$ cat src/rtl/pwm_ramp_sequencer_pkg.sv
// Shared definitions for the PWM soft-start/retarget sequencer.
package pwm_ramp_sequencer_pkg;

  typedef enum logic [2:0] {
    ST_IDLE     = 3'd0,
    ST_PEND     = 3'd1,
    ST_RAMP     = 3'd2,
    ST_HOLD     = 3'd3,
    ST_STOPPING = 3'd4
  } seq_state_t;

endpackage

$ cat src/rtl/pwm_ramp_sequencer_period_div.sv
// Periods-per-step down-counter; load wins over decrement, expire flags the
// boundary on which the decrement reaches zero.
module pwm_ramp_sequencer_period_div #(
  parameter int DIV_WIDTH = 8
) (
  input  logic                 clk,
  input  logic                 rst,
  input  logic                 load,
  input  logic [DIV_WIDTH-1:0] load_val,
  input  logic                 dec,
  output logic                 expire
);

  logic [DIV_WIDTH-1:0] count;

  always_ff @(posedge clk) begin
    if (rst) begin
      count <= '0;
    end else if (load) begin
      count <= load_val;
    end else if (dec && (count != '0)) begin
      count <= count - DIV_WIDTH'(1);
    end
  end

  assign expire = (count <= DIV_WIDTH'(1));

endmodule

$ cat src/rtl/pwm_ramp_sequencer.sv
// Soft-start/retarget controller stepping a pwm high_time toward a target,
// with every output update landing on the pwm last_cycle boundary.
module pwm_ramp_sequencer
  import pwm_ramp_sequencer_pkg::*;
#(
  parameter int               WIDTH     = 16,
  parameter int               DIV_WIDTH = 8,
  parameter logic [WIDTH-1:0] RST_WAVE  = '1
) (
  input  logic                 clk,
  input  logic                 rst,
  input  logic                 cfg_valid,
  output logic                 cfg_ready,
  input  logic [WIDTH-1:0]     cfg_wave_length,
  input  logic [WIDTH-1:0]     cfg_target,
  input  logic [WIDTH-1:0]     cfg_step,
  input  logic [DIV_WIDTH-1:0] cfg_div,
  input  logic                 stop,
  input  logic                 last_cycle,
  output logic [WIDTH-1:0]     wave_length,
  output logic [WIDTH-1:0]     high_time,
  output logic                 busy,
  output logic                 done
);

  seq_state_t           state;
  logic [WIDTH-1:0]     sh_wave;
  logic [WIDTH-1:0]     sh_target;
  logic [WIDTH-1:0]     sh_step;
  logic [DIV_WIDTH-1:0] sh_div;
  logic [DIV_WIDTH-1:0] div_reload;
  logic                 accept;
  logic                 div_load;
  logic                 div_dec;
  logic                 div_expire;
  logic [WIDTH-1:0]     pend_base;
  logic [WIDTH-1:0]     pend_next;
  logic [WIDTH-1:0]     ramp_next;

  // One extra bit of headroom so neither direction wraps; never passes tgt.
  function automatic logic [WIDTH-1:0] step_toward(input logic [WIDTH-1:0] cur,
                                                   input logic [WIDTH-1:0] tgt,
                                                   input logic [WIDTH-1:0] stp);
    logic [WIDTH:0] cur_x;
    logic [WIDTH:0] tgt_x;
    logic [WIDTH:0] stp_x;
    logic [WIDTH:0] nxt_x;
    cur_x = {1'b0, cur};
    tgt_x = {1'b0, tgt};
    stp_x = {1'b0, stp};
    if (stp == '0) begin
      nxt_x = tgt_x;
    end else if (cur_x < tgt_x) begin
      nxt_x = cur_x + stp_x;
      if (nxt_x >= tgt_x) nxt_x = tgt_x;
    end else if (stp_x >= (cur_x - tgt_x)) begin
      nxt_x = tgt_x;
    end else begin
      nxt_x = cur_x - stp_x;
    end
    return nxt_x[WIDTH-1:0];
  endfunction

  assign cfg_ready  = ((state == ST_IDLE) || (state == ST_HOLD)) && !stop;
  assign accept     = cfg_valid && cfg_ready;
  assign busy       = (state == ST_PEND) || (state == ST_RAMP);
  assign div_reload = (sh_div == '0) ? DIV_WIDTH'(1) : sh_div;
  assign div_load   = last_cycle && !stop &&
                      ((state == ST_PEND) || ((state == ST_RAMP) && div_expire));
  assign div_dec    = last_cycle && !stop && (state == ST_RAMP);

  // A shorter new period pulls high_time straight to the (already clamped) target.
  assign pend_base = (high_time > sh_wave) ? sh_target : high_time;
  assign pend_next = step_toward(pend_base, sh_target, sh_step);
  assign ramp_next = step_toward(high_time, sh_target, sh_step);

  pwm_ramp_sequencer_period_div #(
    .DIV_WIDTH(DIV_WIDTH)
  ) u_div (
    .clk     (clk),
    .rst     (rst),
    .load    (div_load),
    .load_val(div_reload),
    .dec     (div_dec),
    .expire  (div_expire)
  );

  always_ff @(posedge clk) begin
    if (rst) begin
      state       <= ST_IDLE;
      wave_length <= RST_WAVE;
      high_time   <= '0;
      done        <= 1'b0;
      sh_wave     <= '0;
      sh_target   <= '0;
      sh_step     <= '0;
      sh_div      <= '0;
    end else begin
      done <= 1'b0;
      if (stop) begin
        if ((state == ST_STOPPING) && last_cycle) begin
          high_time <= '0;
          state     <= ST_IDLE;
        end else begin
          state <= ST_STOPPING;
        end
      end else begin
        unique case (state)
          ST_IDLE, ST_HOLD: begin
            if (accept) begin
              sh_wave   <= cfg_wave_length;
              sh_target <= (cfg_target < cfg_wave_length) ? cfg_target : cfg_wave_length;
              sh_step   <= cfg_step;
              sh_div    <= cfg_div;
              state     <= ST_PEND;
            end
          end
          ST_PEND: begin
            if (last_cycle) begin
              wave_length <= sh_wave;
              high_time   <= pend_next;
              if (pend_next == sh_target) begin
                done  <= 1'b1;
                state <= ST_HOLD;
              end else begin
                state <= ST_RAMP;
              end
            end
          end
          ST_RAMP: begin
            if (last_cycle && div_expire) begin
              high_time <= ramp_next;
              if (ramp_next == sh_target) begin
                done  <= 1'b1;
                state <= ST_HOLD;
              end
            end
          end
          ST_STOPPING: begin
            if (last_cycle) begin
              high_time <= '0;
              state     <= ST_IDLE;
            end
          end
          default: state <= ST_IDLE;
        endcase
      end
    end
  end

endmodule

$ cat config.mk
export PLATFORM = ihp-sg13g2
export DESIGN_NAME = pwm_ramp_sequencer
export DESIGN_NICKNAME = d
export VERILOG_FILES = /design/src/rtl/pwm_ramp_sequencer_pkg.sv /design/src/rtl/pwm_ramp_sequencer_period_div.sv /design/src/rtl/pwm_ramp_sequencer.sv
export SDC_FILE = /design/constraint.sdc
export NUM_CORES = 1
export LEC_CHECK = 0
export CORE_MARGIN = 20
export CORE_UTILIZATION = 35
export DETAILED_ROUTE_END_ITERATION = 16
export DONT_BUFFER_PORTS = 1
export PLACE_DENSITY = 0.47
export SYNTH_ARGS = -nofsm -noshare
export SYNTH_HDL_FRONTEND = slang
export SYNTH_SLANG_ARGS = --single-unit
$ cat constraint.sdc
create_clock -name clk -period 10.1 [get_ports clk]
set_input_delay 1.01 -clock clk [delete_from_list [all_inputs] [get_ports clk]]
set_output_delay 1.01 -clock clk [all_outputs]
set_load 0.1 [all_outputs]
==> metrics.yaml, run 1 <==
power.density_nw_per_um2: 86.1
finalCritPeriodShare: 0.613
startpoint: "high_time[5]"
synth-seq-cells: 100
ioPinCount: 96
grt_max_degree: 62
start_util: 0.354
cts_setup_buffers: 0
worstSkewPairLatency_ps: 250
die-height_um: 319
synthDistinctLibCells: 38
setup-tns-final_ps: 0
place_congestion: 0.589
report.final.slew_viol_count: 0
path_class: "reg2reg"
layout_common_cells: "nand2_1, o21ai_1, nor2_1"
status: "finished with violations"
wl_metal4_um: 7740
cts_tree: "built"
num_rows: 73
power_leakage_nw: 3140
ant_nets: 0
required_ps: 10160
wl_per_cell_um: 38.1
metal3_length_um: 44400
wirelength_um: 92900
clockBufferDepth: 2
root_buffer: "buf_16"
io_buffer_count: 0
die_x_um: 319
maxSlewHeadroom: 0.594
hold_viol: 0
netlist_instances: 2428
power_mw: 2.35
cts_sinks: 100
critPathCaptureType: "register"
cp.arrival_ps: 6250
dr.first_iter.drc_count: 1469
final_common_cell: "nand2_1"
wirelength_metal2_um: 40200
via_per_inst: 7.26
antenna_found_initial: 0
cp_max_fo: 8
worstMarginPinSlew_ps: 1020
gr-total-overflow: 0
taps: 0
grt_pass1_vias: 17100
insertedDiodeCount: 0
die_area_um2: 102000
drc: 0
dpl.hpwl_um: 77000
yosys_warnings: 1
design.core.area_um2: 76800
htree_levels: 4
track_usage: 0.117
place_inst: 2407
ir_worst_vdd_uv: 1840
maxCapViolCount: 0
fmax_mhz: 162
hp-class: "reg2reg"
cts_buffers: 17
layout_setup_ws_ps: 3910
syn2layout_area_growth_pct: 0.427
skew_ps: 17.7
ys.flop_type: "dfrbpq_1"
post-place-ws_ps: 4010
holdBufCountCts: 0
setup_viol: 0
drv_fanout: 1
syn-cell-area_um2: 27200
rsz0062_at_grt: "no"
drtPass1Iterations: 5
grt_first_pass_wirelength_um: 133000
fin_nets: 2487
worstHoldStart: "u_div.count[6]"
worstSetupStartpointType: "register"
period_needed_ps: 6190
final_cells: 2436
ctsResizeCount: 0
violations: "fanout limit"
dr_total_vias: 17700
design_area_um2: 27300
syn_avg_cell_area_um2: 11.2
yosysSeqAreaShare: 0.180
clk_pin_slew_ps: 30
worst_r2r_startpoint: "high_time[5]"
drive_above_1_share: 0.0160
dpl_cell_area_um2: 26500
==> synth_stat cells (36+ instances only) <==
master    count  area share
nand3_1      94       0.031
nor2_1      231       0.062
xnor2_1     100       0.053
a22oi_1      60       0.024
nand2_1     302       0.081
buf_2        65       0.022
nor2b_1      44       0.015
xor2_1       36       0.019
nor3_1       85       0.028
and2_1       48       0.016
a221oi_1     97       0.052
o21ai_1     255       0.085
nand2b_1     69       0.023
dfrbpq_1    100        0.18
buf_1       201       0.054
a21oi_1     223       0.074
a21o_1       59       0.028
inv_1        81       0.016
nor4_1       37       0.015
==> final cells by class <==
class | count | area (um2)
fill | 5335 | 49500
multi-input combinational | 1927 | 19000
sequential | 100 | 4900
timing repair buffer | 193 | 1400
clock buffer | 17 | 771
tie | 100 | 726
inverter | 87 | 488
clock inverter | 12 | 65.3
==> layer usage <==
layer,up-vias,part of all wire,track usage
Metal1,8381,-,-
Metal2,8364,0.43,0.253
Metal3,891,0.48,0.202
Metal4,43,0.083,0.0166
Metal5,-,0.0053,0.00141
==> final timing paths <==
kind	to	slack [ps]	cells after the start
max	high_time[0]	3910	24
max reg2reg	high_time[0]	3910	24
min reg2reg	u_div.count[6]	290	2
min	u_div.count[6]	290	2
==> logic make-up (layout without fill, tap and decap cells) <==
| group | after synthesis | in the layout | share of synthesized area |
|---|---|---|---|
| AOI/OAI and AO/OA | 698 | 698 | 0.265 |
| and+or+nand+nor | 1058 | 1058 | 0.337 |
| buffers and inverters | 400 | 309 | 0.122 |
| muxes | 35 | 35 | 0.0233 |
| other | 1 | 100 | 0.000267 |
| DFF | 100 | 100 | 0.180 |
| xor gates and xnor gates | 136 | 136 | 0.0726 |
==> flip-flops by register name (all words and copies together), names as in the netlist <==
name,count
done,1
sh_wave,16
state,3
u_div.count,8
wave_length,16
sh_div,8
high_time,16
sh_target,16
sh_step,16
==> worst max-delay path, cell delays in order (launching register included) <==
cell      delay, ps
dfrbpq_1        600
buf_1           380
xor2_1          160
nor4_2          240
and3_1          170
o21ai_1          80
and2_1          170
buf_1           200
a221oi_1        510
xnor2_1         370
and4_1          230
o21ai_1         240
a21oi_1         380
mux2_1          250
a22oi_1          90
nand4_1         250
a221oi_1        410
nor2_2          110
buf_1           240
buf_1           210
a21oi_2         160
nand3_1         120
a21o_1          140
a21o_1          110
a221oi_1        200
==> power breakdown <==
| group | total [mW] | switching, mW | internal [mW] |
|---|---|---|---|
| sequential | 0.592 | 0.0364 | 0.555 |
| clock | 0.401 | 0.151 | 0.247 |
| combinational | 1.36 | 0.930 | 0.430 |
| total | 2.35 | 1.12 | 1.23 |
==> per-stage QoR <==
step,hold slack [ps],utilization
6_report,293,0.356
5_1_grt,314,0.356
4_1_cts,302,0.356
3_5_place_dp,294,0.345
3_3_place_gp,288,0.345
2_1_floorplan,273,-
(Power assumes the default switching activity.)
==> run 2: changes to the inputs <==
--- a/config.mk
+++ b/config.mk
@@ -9,7 +9,7 @@
 export CORE_UTILIZATION = 35
 export DETAILED_ROUTE_END_ITERATION = 16
 export DONT_BUFFER_PORTS = 1
-export PLACE_DENSITY = 0.47
+export PLACE_DENSITY = 0.49
 export SYNTH_ARGS = -nofsm -noshare
 export SYNTH_HDL_FRONTEND = slang
 export SYNTH_SLANG_ARGS = --single-unit
==> constraint.sdc (replaced) <==
create_clock -name clk -period 5.05 [get_ports clk]
set_input_delay 0.505 -clock clk [delete_from_list [all_inputs] [get_ports clk]]
set_output_delay 0.505 -clock clk [all_outputs]
set_load 0.1 [all_outputs]
==> run 2 against run 1 <==
  * The flow still finishes with violations (fanout limit)
  * Maximum frequency is 32% higher
  * Sequential power increased by 98%
  * Critical path depth is the same
  * First-iteration DRC count grew 6.1%
  * Critical path type unchanged
  * Largest cell class unchanged
  * Largest power group unchanged
==> metrics.yaml, run 2 (synthesized netlist as in run 1, its figures left out) <==
status: "finished with violations"
violations: "fanout limit"
start_util: 0.354  # unchanged
io_buffer_count: 0  # unchanged
syn2layout_area_growth_pct: 1.73
hp-class: "reg2reg"
die_area_um2: 102000  # unchanged
track_usage: 0.113  # -0.00364
power_leakage_nw: 3130  # -0.30%
maxCapViolCount: 0  # unchanged
layout_common_cells: "nand2_1, o21ai_1, nor2_1"
worstSkewPairLatency_ps: 240  # about the same
die-height_um: 319  # unchanged
die_x_um: 319  # unchanged
root_buffer: "buf_16"
worstMarginPinSlew_ps: 891  # -128 ps
fmax_mhz: 213  # +32%
final_common_cell: "nand2_1"
period_needed_ps: 4690  # -1510 ps
worstPathCellList: "buf_1, buf_2, nand2b_1, o21ai_1, or3_1, a21oi_1, nor4_1, nor4_1, o21ai_1, nor2_1, nand4_1, buf_4, nand4_1, nand3_1, buf_1, buf_1, buf_1, a221oi_1, a22oi_1, o21ai_1, nand4_1, a221oi_1, a22oi_1, nor2_1"
insertedDiodeCount: 0  # unchanged
design_area_um2: 27700  # +1.3%
fin_nets: 2532  # +1.8%
dpl_cell_area_um2: 26700  # +0.96%
maxSlewHeadroom: 0.645  # +0.0511
dr_total_vias: 17900  # +1.1%
skew_ps: 13.7  # -3.95 ps
slowest_delay_ps: 330  # -270 ps
setup_viol: 0  # unchanged
ant_nets: 0  # unchanged
gr-total-overflow: 0  # unchanged
drc: 0  # unchanged
cts_buffers: 17  # unchanged
rsz0062_at_grt: "no"
grt_first_pass_wirelength_um: 130000  # -2.3%
layout_setup_ws_ps: 365  # -3540 ps
htree_levels: 4  # unchanged
cp.arrival_ps: 4790  # -1460 ps
power.density_nw_per_um2: 169  # +96%
setup-tns-final_ps: 0  # unchanged
whs_ps: 291  # -1.45 ps
seqCellArea_um2: 4900  # unchanged
drive_above_1_share: 0.0206  # +0.00455
crit_top_cell: "buf_1"
power_mw: 4.68  # +99%
place_inst: 2441  # +1.4%
holdBufCountCts: 0  # unchanged
cts_tree: "built"
dpl.hpwl_um: 74900  # -2.7%
via_per_inst: 7.20  # -0.75%
cp_max_fo: 8  # unchanged
utilization: 0.360  # +0.00461
wirelength_um: 90200  # -2.9%
path_class: "reg2reg"
critPathSlowestCell: "buf_2"
critPathCaptureType: "register"
wl_per_cell_um: 36.3  # -4.6%
num_rows: 73  # unchanged
clockBufferDepth: 2  # unchanged
dr.first_iter.drc_count: 1559  # +6.1%
ir_worst_vdd_uv: 3410  # +86%
final_cells: 2481  # +1.8%
grt_max_degree: 62  # unchanged
drv_fanout: 1  # unchanged
taps: 0  # unchanged
fill_cells: 5283  # -0.97%
drtPass1Iterations: 5  # unchanged
report.final.slew_viol_count: 0  # unchanged
cts_sinks: 100  # unchanged
multi_input_area_um2: 19000  # unchanged
hold_viol: 0  # unchanged
design.core.area_um2: 76800  # unchanged
antenna_found_initial: 0  # unchanged
grt_pass1_vias: 16900  # -1.2%
finalCritPeriodShare: 0.928  # +0.315
clk_pin_slew_ps: 30  # about the same
post-place-ws_ps: 135  # -3870 ps
worstSetupStartpointType: "register"
place_congestion: 0.612  # +3.9%
ioPinCount: 96  # unchanged
required_ps: 5160  # -5000 ps
==> run 2: layout make-up <==
cell class / count / share of cell area
Tie cell: 100 / 0.0262
Multi-Input combinational cell: 1927 / 0.686
Sequential cell: 100 / 0.177
Clock inverter: 12 / 0.00236
Clock buffer: 17 / 0.0279
Timing Repair Buffer: 238 / 0.0634
Inverter: 87 / 0.0176
==> run 2: layer usage <==
layer   GRT usage  routed length [um]  vias up
Metal4    0.00660                7090       27
Metal5   0.000670                 337        -
Metal2      0.261               40000     8417
Metal3      0.192               42700      968
Metal1          -                   -     8458
==> run 2: where the power goes <==
| part | switching, mW | total (mW) | internal (mW) |
|---|---|---|---|
| logic | 1.82 | 2.70 | 0.882 |
| clock network | 0.311 | 0.808 | 0.494 |
| registers | 0.0568 | 1.17 | 1.11 |
==> run 2: critical path: cells and delay by family, from the launching register on <==
| family | cells | cell delay, ps |
|---|---|---|
| compound gates | 8 | 1400 |
| buf+inv | 6 | 1250 |
| flops | 1 | 230 |
| simple gates | 10 | 1680 |
==> run 2: final timing paths <==
| check | end | slack, ps | cells past startpoint | from |
|---|---|---|---|---|
| hold reg to reg | u_div.count[6] | 290 | 2 | u_div.count[6] |
| setup reg to reg | done | 360 | 24 | high_time[11] |
| setup / recovery | done | 360 | 24 | high_time[11] |
| hold / removal | u_div.count[6] | 290 | 2 | u_div.count[6] |
==> run 2: repair_timing <==
item                       CTS  global route
gates resized for setup      0             4
setup buffers                0            11
setup endpoints to repair    0             4
==> run 3: changes to the inputs <==
--- a/config.mk
+++ b/config.mk
@@ -5,11 +5,14 @@
 export SDC_FILE = /design/constraint.sdc
 export NUM_CORES = 1
 export LEC_CHECK = 0
+export CELL_PAD_IN_SITES_DETAIL_PLACEMENT = 0
+export CELL_PAD_IN_SITES_GLOBAL_PLACEMENT = 1
 export CORE_MARGIN = 20
 export CORE_UTILIZATION = 35
 export DETAILED_ROUTE_END_ITERATION = 16
 export DONT_BUFFER_PORTS = 1
-export PLACE_DENSITY = 0.49
+export PLACE_DENSITY = 0.63
+export SETUP_SLACK_MARGIN = 0.15
 export SYNTH_ARGS = -nofsm -noshare
 export SYNTH_HDL_FRONTEND = slang
 export SYNTH_SLANG_ARGS = --single-unit
==> run 3 against run 2 <==
  * Wire length increased by 2.3%
  * The run still ends with fanout limit unresolved
  * Sequential power about the same
  * Non-clock buffer count increased by 7
  * Highest routed layer unchanged
  * Setup slack improved by 54 ps
==> metrics.yaml, run 3 (synthesized netlist as in run 1, its figures left out) <==
syn2layout_area_growth_pct: 2.01
worst_r2r_startpoint: "high_time[0]"
clk_pin_slew_ps: 30  # about the same
die_x_um: 319  # unchanged
maxCapViolCount: 0  # unchanged
power_mw: 4.70  # +0.55%
die-height_um: 319  # unchanged
num_rows: 73  # unchanged
multi_input_area_um2: 19000  # about the same
finalCritPeriodShare: 0.917  # -0.0106
worstSetupStartpointType: "register"
worstMarginPinSlew_ps: 872  # -19.2 ps
fmax_mhz: 216  # +1.2%
fill_cells: 5256  # -0.51%
start_util: 0.354  # unchanged
worstHoldStart: "u_div.count[6]"
critPathCaptureType: "register"
cts_sinks: 100  # unchanged
ir_worst_vdd_uv: 3090  # -9.3%
reg2reg_to: "high_time[9]"
antenna_found_initial: 0  # unchanged
fin_nets: 2539  # +0.28%
seqCellArea_um2: 4900  # unchanged
use_metal2: 0.260  # -0.000460
ioPinCount: 96  # unchanged
path_class: "reg2reg"
grt_max_degree: 62  # unchanged
wl_per_cell_um: 37.1  # +2.0%
final_common_cell: "nand2_1"
root_buffer: "buf_16"
required_ps: 5090  # -70 ps
dpl.hpwl_um: 77200  # +3.0%
grt_use_metal4: 0.00849  # +0.00188
insertedDiodeCount: 0  # unchanged
report.final.slew_viol_count: 0  # unchanged
drc: 0  # unchanged
power_leakage_nw: 3130  # about the same
rsz0062_at_grt: "no"
skew_ps: 33.2  # +19.5 ps
violations: "fanout limit"
whs_path_depth: 2  # unchanged
drtPass1Iterations: 5  # unchanged
cp_max_fo: 8  # unchanged
reg2regPathDepth: 22  # -8.3%
grt_pass1_vias: 17300  # +2.3%
status: "finished with violations"
gr-total-overflow: 0  # unchanged
cts_buffers: 17  # unchanged
taps: 0  # unchanged
worstSkewPairLatency_ps: 260  # +20 ps
clockBufferDepth: 2  # unchanged
whs_ps: 288  # -3.87 ps
drive_above_1_share: 0.0221  # +0.00155
dr_total_vias: 18100  # +1.0%
die_area_um2: 102000  # unchanged
htree_levels: 4  # unchanged
wirelength_metal2_um: 40300  # +0.73%
wirelength_um: 92300  # +2.3%
holdBufCountCts: 0  # unchanged
track_usage: 0.117  # +0.00347
utilization: 0.361  # +0.00102
wl_metal4_um: 7130  # +0.54%
via_per_inst: 7.26  # +0.73%
hold_viol: 0  # unchanged
power.density_nw_per_um2: 169  # +0.27%
setup_viol: 0  # unchanged
design.core.area_um2: 76800  # unchanged
cp.arrival_ps: 4670  # -120 ps
metal3_usage: 0.203  # +0.0112
period_needed_ps: 4630  # -53.6 ps
layout_common_cells: "nand2_1, o21ai_1, nor2_1"
hp-class: "reg2reg"
busiest_layer: "Metal2"
r2r_slack_ps: 420  # +50 ps
metal3_length_um: 44400  # +3.9%
maxSlewHeadroom: 0.652  # +0.00766
setup-tns-final_ps: 0  # unchanged
cts_tree: "built"
io_buffer_count: 0  # unchanged
place_congestion: 0.594  # -2.8%
place_inst: 2441  # unchanged
grt_first_pass_wirelength_um: 133000  # +2.5%
drv_fanout: 1  # unchanged
ant_nets: 0  # unchanged
final_cells: 2488  # +0.28%
whs_endpoint: "u_div.count[6]"
dr.first_iter.drc_count: 1465  # -6.0%
[run 3: timing repair]
| action | 4_1_cts | 5_1_grt |
|---|---|---|
| pin swaps | 1 | 7 |
| setup endpoints to repair | 2 | 17 |
| resized for setup | 0 | 2 |
| setup buffers | 2 | 16 |
[run 3: worst max-delay path: stages, from the launching register on]
cell      delay [ps]
dfrbpq_1         250
buf_1            190
a22oi_1          130
o21ai_1          320
a21oi_1          230
a221oi_1         320
o21ai_1          120
and3_1           150
a221oi_1         160
buf_1            210
a221oi_1         210
nor3_1           150
o21ai_1          180
xnor2_1          190
and2_1           160
a21oi_1           40
buf_1            210
o21ai_1          310
and2_1           310
inv_2            130
a21oi_1          110
nor2_1            50
a221oi_1         300
[run 3: through the flow]
stage / worst slack, ps / cell area [um2]
2_1_floorplan: 1290 / 27900
4_1_cts: 337 / 27600
3_3_place_gp: 135 / 26700
6_report: 418 / 27800
5_1_grt: 154 / 27800
3_5_place_dp: 17.3 / 26700
[run 3: where the power goes]
part	internal [mW]	total, mW	switching (mW)
registers	1.11	1.17	0.0550
logic	0.897	2.75	1.86
clock network	0.494	0.781	0.284
total	2.50	4.70	2.20
[run 3: worst max-delay path by stage]
| stage | start | endpoint | slack [ps] | depth (start not counted) |
|---|---|---|---|---|
| 3_5_place_dp | high_time[2] | done | 20 | 21 |
| 2_1_floorplan | high_time[2] | state[0] | 1290 | 29 |
| 4_1_cts | high_time[2] | done | 340 | 20 |
| 6_report | high_time[0] | high_time[9] | 420 | 22 |
| 5_1_grt | high_time[0] | state[0] | 150 | 24 |
| 3_3_place_gp | high_time[2] | done | 130 | 21 |
[run 3: final cells by class]
class	count	share of cell area
Timing Repair Buffer	245	0.0656
Multi-Input combinational cell	1927	0.684
Tie cell	100	0.0261
Clock inverter	12	0.00235
Sequential cell	100	0.176
Inverter	87	0.0176
Clock buffer	17	0.0278
[run 3: metal layers]
metal | share of wire | vias up
Metal1 | - | 8483
Metal2 | 0.44 | 8544
Metal3 | 0.48 | 969
Metal4 | 0.077 | 56
Metal5 | 0.0044 | -
